===== src/rtl/keypad_event_decoder.sv =====
// Keypad event decoder: debounces sticky scanner key codes and emits one event per press.
// Define KEY_EVENT_FIFO_EN for a 4-entry first-word-fall-through event FIFO; otherwise one output register.
module keypad_event_decoder #(
    parameter int unsigned DEBOUNCE_CYCLES = 200,
    parameter int unsigned RELEASE_CYCLES  = 200
) (
    input  logic       clk,
    input  logic       rst,
    input  logic [7:0] key_code,
    input  logic [3:0] col_n,
    output logic       ev_valid,
    output logic [3:0] ev_key,
    input  logic       ev_ready,
    output logic       key_held,
    output logic       overflow
);
`ifdef KEY_EVENT_FIFO_EN
    localparam int unsigned DEPTH = 4;
`else
    localparam int unsigned DEPTH = 1;
`endif
    localparam int unsigned CNT_W = 16;

    typedef enum logic [1:0] {IDLE, DEBOUNCE, PRESSED} state_e;

    state_e           state_q, state_d;
    logic [CNT_W-1:0] db_cnt_q, db_cnt_d;
    logic [CNT_W-1:0] idle_cnt_q, idle_cnt_d;
    logic [7:0]       cand_q, cand_d;
    logic [3:0]       slot_q [DEPTH];
    logic [3:0]       slot_d [DEPTH];
    logic [DEPTH-1:0] vld_q, vld_d;
    logic             held_q, held_d;
    logic             ovf_q, ovf_d;

    logic code_ok, col_active, released, push, pop, full, placed;

    function automatic logic is_onehot4(input logic [3:0] v);
        return (v != 4'd0) && ((v & (v - 4'd1)) == 4'd0);
    endfunction

    // Key index = row*4 + col, with bit7 = row0 and bit3 = col0.
    function automatic logic [3:0] key_index(input logic [7:0] code);
        logic [1:0] row;
        logic [1:0] col;
        unique case (code[7:4])
            4'b0100: row = 2'd1;
            4'b0010: row = 2'd2;
            4'b0001: row = 2'd3;
            default: row = 2'd0;
        endcase
        unique case (code[3:0])
            4'b0100: col = 2'd1;
            4'b0010: col = 2'd2;
            4'b0001: col = 2'd3;
            default: col = 2'd0;
        endcase
        return {row, col};
    endfunction

    // Press/release FSM plus idle-column release counter.
    always_comb begin
        state_d    = state_q;
        db_cnt_d   = db_cnt_q;
        cand_d     = cand_q;
        push       = 1'b0;
        code_ok    = is_onehot4(key_code[7:4]) && is_onehot4(key_code[3:0]);
        col_active = (col_n != 4'hF);
        released   = (idle_cnt_q == CNT_W'(RELEASE_CYCLES));
        idle_cnt_d = col_active ? '0 : (released ? idle_cnt_q : idle_cnt_q + CNT_W'(1));

        unique case (state_q)
            IDLE: begin
                if (col_active && code_ok) begin
                    cand_d   = key_code;
                    db_cnt_d = CNT_W'(1);
                    if (DEBOUNCE_CYCLES == 32'd1) begin
                        push    = 1'b1;
                        state_d = PRESSED;
                    end else begin
                        state_d = DEBOUNCE;
                    end
                end
            end
            DEBOUNCE: begin
                if (!code_ok || (key_code != cand_q) || released) begin
                    state_d  = IDLE;
                    db_cnt_d = '0;
                end else begin
                    db_cnt_d = db_cnt_q + CNT_W'(1);
                    if (db_cnt_d == CNT_W'(DEBOUNCE_CYCLES)) begin
                        push    = 1'b1;
                        state_d = PRESSED;
                    end
                end
            end
            PRESSED: begin
                if (released) begin
                    state_d  = IDLE;
                    db_cnt_d = '0;
                end else if (code_ok && (key_code != cand_q)) begin
                    // Rollover to a new key restarts the debounce on it.
                    cand_d   = key_code;
                    db_cnt_d = CNT_W'(1);
                    if (DEBOUNCE_CYCLES == 32'd1) begin
                        push = 1'b1;
                    end else begin
                        state_d = DEBOUNCE;
                    end
                end
            end
            default: begin
                state_d  = IDLE;
                db_cnt_d = '0;
            end
        endcase

        held_d = (state_d == PRESSED);
    end

    // Shift-register event storage: slot 0 is the head presented on ev_key.
    always_comb begin
        slot_d = slot_q;
        vld_d  = vld_q;
        pop    = vld_q[0] && ev_ready;
        full   = vld_q[DEPTH-1];
        placed = 1'b0;
        if (pop) begin
            for (int unsigned i = 0; i + 1 < DEPTH; i++) begin
                slot_d[i] = slot_q[i+1];
                vld_d[i]  = vld_q[i+1];
            end
            slot_d[DEPTH-1] = '0;
            vld_d[DEPTH-1]  = 1'b0;
        end
        ovf_d = push && full && !pop;
        if (push && !ovf_d) begin
            for (int unsigned i = 0; i < DEPTH; i++) begin
                if (!vld_d[i] && !placed) begin
                    slot_d[i] = key_index(cand_d);
                    vld_d[i]  = 1'b1;
                    placed    = 1'b1;
                end
            end
        end
    end

    always_ff @(posedge clk) begin
        if (rst) begin
            state_q    <= IDLE;
            db_cnt_q   <= '0;
            idle_cnt_q <= '0;
            cand_q     <= '0;
            slot_q     <= '{default: '0};
            vld_q      <= '0;
            held_q     <= 1'b0;
            ovf_q      <= 1'b0;
        end else begin
            state_q    <= state_d;
            db_cnt_q   <= db_cnt_d;
            idle_cnt_q <= idle_cnt_d;
            cand_q     <= cand_d;
            slot_q     <= slot_d;
            vld_q      <= vld_d;
            held_q     <= held_d;
            ovf_q      <= ovf_d;
        end
    end

    assign ev_valid = vld_q[0];
    assign ev_key   = slot_q[0];
    assign key_held = held_q;
    assign overflow = ovf_q;

endmodule


===== config.mk =====
export PLATFORM = ihp-sg13g2
export DESIGN_NAME = keypad_event_decoder
export DESIGN_NICKNAME = d
export VERILOG_FILES = /design/src/rtl/keypad_event_decoder.sv
export SDC_FILE = /design/constraint.sdc
export NUM_CORES = 1
export LEC_CHECK = 0
export ABC_AREA = 1
export BUFFER_PORTS_ARGS = -buffer_cell sg13g2_buf_2
export CAP_MARGIN = 5
export CORE_ASPECT_RATIO = 0.9
export CORE_MARGIN = 25
export CORE_UTILIZATION = 55
export DETAILED_ROUTE_END_ITERATION = 7
export PLACE_DENSITY = 0.76
export SYNTH_ARGS = -nofsm -noshare
export SYNTH_HDL_FRONTEND = slang
export SYNTH_SLANG_ARGS = --single-unit

===== constraint.sdc =====
create_clock -name clk -period 4.04 [get_ports clk]
set_clock_uncertainty 0.15 [all_clocks]
set_input_delay 0.202 -clock clk [delete_from_list [all_inputs] [get_ports clk]]
set_output_delay 0.202 -clock clk [all_outputs]
set_load 0.03 [all_outputs]

==> summary.txt <==
Outcome
  – Outcome: finished, final reports clean

Drt
  – Remaining DRCs: 0
  – Avg WL per Cell: 17.6 microns
  – DR iter-0 viols: 154
  – Via count: 2258
  – Total Wirelength: 7430 microns
  – Metal3 WL post-DR: 3000 microns
  – Vias per inst: 5.35
  – Metal4 WL: 243 microns
  – Post-route antenna net violation count: 0
  – Metal2 Routed Length: 4190 microns
  – Pre-antenna DRT Iters: 4

Power
  – Clk network pwr share: 20.8%
  – Maximum vdd ir drop: 1070 uV
  – Total power: 0.000874 W
  – Sw Pwr: 0.000130 W
  – Flop pwr share: 74.1%
  – Net Sw Frac: 14.9%
  – Comb power frac: 5.1%
  – Internal power: 0.000744 W
  – Lkg Pwr: 207 nW
  – Pwr/cell area: 158 mW/mm^2

Placement
  – Post-Place Cells: 413
  – # port buffers: 21
  – Pre-CTS setup slack: 1.74 ns
  – Detailed Place HPWL: 6010 microns
  – GP Congestion: 0.461

Synthesis
  – Total number of yosys warnings: 1
  – Mux share of post-synthesis cell area: 0%
  – Synth Register Bits: 48
  – XOR/XNOR share of the synthesized area: 5.08%
  – Synth area leaders: dfrbpq_1, nand2_1, nor2_1
  – Yosys top cell by area: dfrbpq_1
  – Main flop type after synthesis: dfrbpq_1
  – Simple-gate share of the synthesized area: 34.2%
  – Sequential element share of the synthesized area: 48.4%
  – Post-synthesis compound-gate area fraction: 6.54%
  – Synth Instances: 344
  – Unique masters post-synth: 24
  – Largest family of logic cells by synthesized area: simple AND/OR/NAND/NOR gates
  – Cell area after synthesis: 0.00485 sq mm
  – Avg Cell Area, Syn: 14.1 sq um
  – Synth top area share: 48.4%

STA
  – Unrepaired setup endpoints after global routing: no
  – Slew HR: 88.6%
  – Fin Setup TNS: 0 ns
  – # setup viols final: 0
  – Final period util: 57.9%
  – Max-fanout violation count: 0
  – Fmax: 428 MHz
  – Final Slew Violations: 0
  – Worst-margin pin slew: 0.286 ns
  – Fin crit period: 2.34 ns
  – PnR worst setup slack: 1.70 ns
  – Final Hold Viols: 0

Floorplan
  – Die ar.: 0.0207 sq mm
  – IO Count: 22
  – Die Y: 139 microns
  – Die outline width: 149 microns
  – Row Count: 23
  – Core area: 0.00855 sq mm
  – Well tap count: 0
  – Initial Utilization: 56.7%

Clock tree
  – CTS Hold Bufs: 0
  – Clock Tree Buf Depth: 2
  – CTS buffer count: 9
  – # resized after CTS: 0
  – CTS clk-pin slew, worst paths: 0.05 ns
  – Postcts setup bufs: 0
  – CTS tree: done
  – Root Buffer: buf_4
  – Later-pin clock latency in the skew report: 0.23 ns
  – Number of H-tree levels: 3
  – CTS Sinks: 48

Hold path
  – Worst Hold Class: input pin to flip-flop

Critical path
  – CP endpoint kind: flip-flop
  – Critical Path RT: 4.00 ns
  – Max stage delay on crit path: 0.30 ns
  – Critical path class: flip-flop to flip-flop
  – Worst Path Max Fanout: 6
  – Slowest stage cell on the critical path: nand4_1
  – Critical-path cell list: nand2_2, nor3_2, nand4_1, nor3_2, nand3_1, nor2b_2, nand2_1, xnor2_1, nor2_2, nand2_2, nor3_2, nand2_2, nand2_1, nor2b_2
  – CP Launch Type: flip-flop
  – Worst EP arrival: 2.30 ns

Final layout
  – Layout area overhead: 13.8%
  – Nets@finish: 439
  – ANT cells: 0
  – Most frequent cells in the layout: nand2_1, dfrbpq_1, tiehi
  – Most common cell after layout, fill and taps aside: nand2_1
  – Proportion of layout cells with a drive suffix above 1: 10.2%
  – Fin util: 64.6%
  – Non-Filler Instances: 422

Job
  – MaxCap Viol Count: 0

Global route
  – Number of global-route vias before repair: 2230
  – Largest net degree at the start of global routing: 9
  – Initial antenna violation count: 0
  – Gr ovfl total: 0
  – First-pass GRT wire length: 12500 microns
  – GRT Util Overall: 5.22%
-- power groups by stage --
| stage | clock network [W] | registers (W) | logic [W] |
|---|---|---|---|
| after floorplan | 0 | 0.000656 | 0.0000309 |
| after detailed placement | 0 | 0.000657 | 0.0000437 |
| final | 0.000182 | 0.000648 | 0.0000445 |
| after global routing | 0.000205 | 0.000647 | 0.0000510 |
| after global placement | 0 | 0.000656 | 0.0000432 |
| after CTS | 0.000187 | 0.000648 | 0.0000438 |
-- cells by family (layout without fill, tap and decap cells) --
family / count (synthesis) / after routing
other: 1 / 48
buffers and inverters: 47 / 78
xor gates and xnor gates: 17 / 17
AOI/OAI and AO/OA: 35 / 35
and+or+nand+nor: 196 / 196
DFF: 48 / 48
-- flip-flops by register name, indices dropped and copies added (netlist names) --
signal and cells:
db_cnt_q 16, ev_key 4, idle_cnt_q 16, state_q 2, cand_q 8, ev_valid 1
overflow 1
-- critical path, delay by kind of cell, from the launching register on --
kind	cells	cell delay, ns
AND/OR/NAND/NOR	13	1.70
flip-flops	1	0.23
XOR/XNOR	1	0.13
-- synthesized netlist by cell type, types with 5 or more instances --
cell type and count:
a21oi_1 24, nor2b_2 5, nand2b_1 12, nor3_1 23, inv_1 39, nand4_1 7
o21ai_1 11, nand2_1 68, buf_1 7, nand3_1 21, xnor2_1 10, dfrbpq_1 48
nor2_1 41, xor2_1 7
-- path summary, 6_finish.rpt --
check / from / to / slack (ns) / cells past startpoint
worst max-delay path: db_cnt_q[0] / ev_key[3] / 1.70 / 14
worst min-delay path: rst / idle_cnt_q[14] / 0.05 / 4
worst max register to register: db_cnt_q[0] / ev_key[3] / 1.70 / 14
worst min register to register: idle_cnt_q[0] / idle_cnt_q[0] / 0.12 / 1
-- layout make-up --
cell class | instances | area, sq um
Clock buffer | 9 | 131
Fill cell | 456 | 3030
Inverter | 40 | 220
Multi-Input combinational cell | 248 | 2220
Sequential cell | 48 | 2350
Tie cell | 48 | 348
Timing Repair Buffer | 29 | 249
-- metal layers --
metal	vias to the layer above	share of wire, %	GRT usage [%]
Metal2	952	56	13.3
Metal1	1255	-	-
Metal5	-	0	0
Metal4	0	3.3	0.373
Metal3	51	40	7.86
-- per-stage QoR --
step | hold slack (ns) | instance area, sq um
after CTS | 0.0452 | 5520
final | 0.0509 | 5520
after detailed placement | 0.110 | 5390
after floorplan | 0.0942 | 5190
after global routing | 0.0710 | 5520
after global placement | 0.112 | 5390
Power figures use the tool's default switching activity.
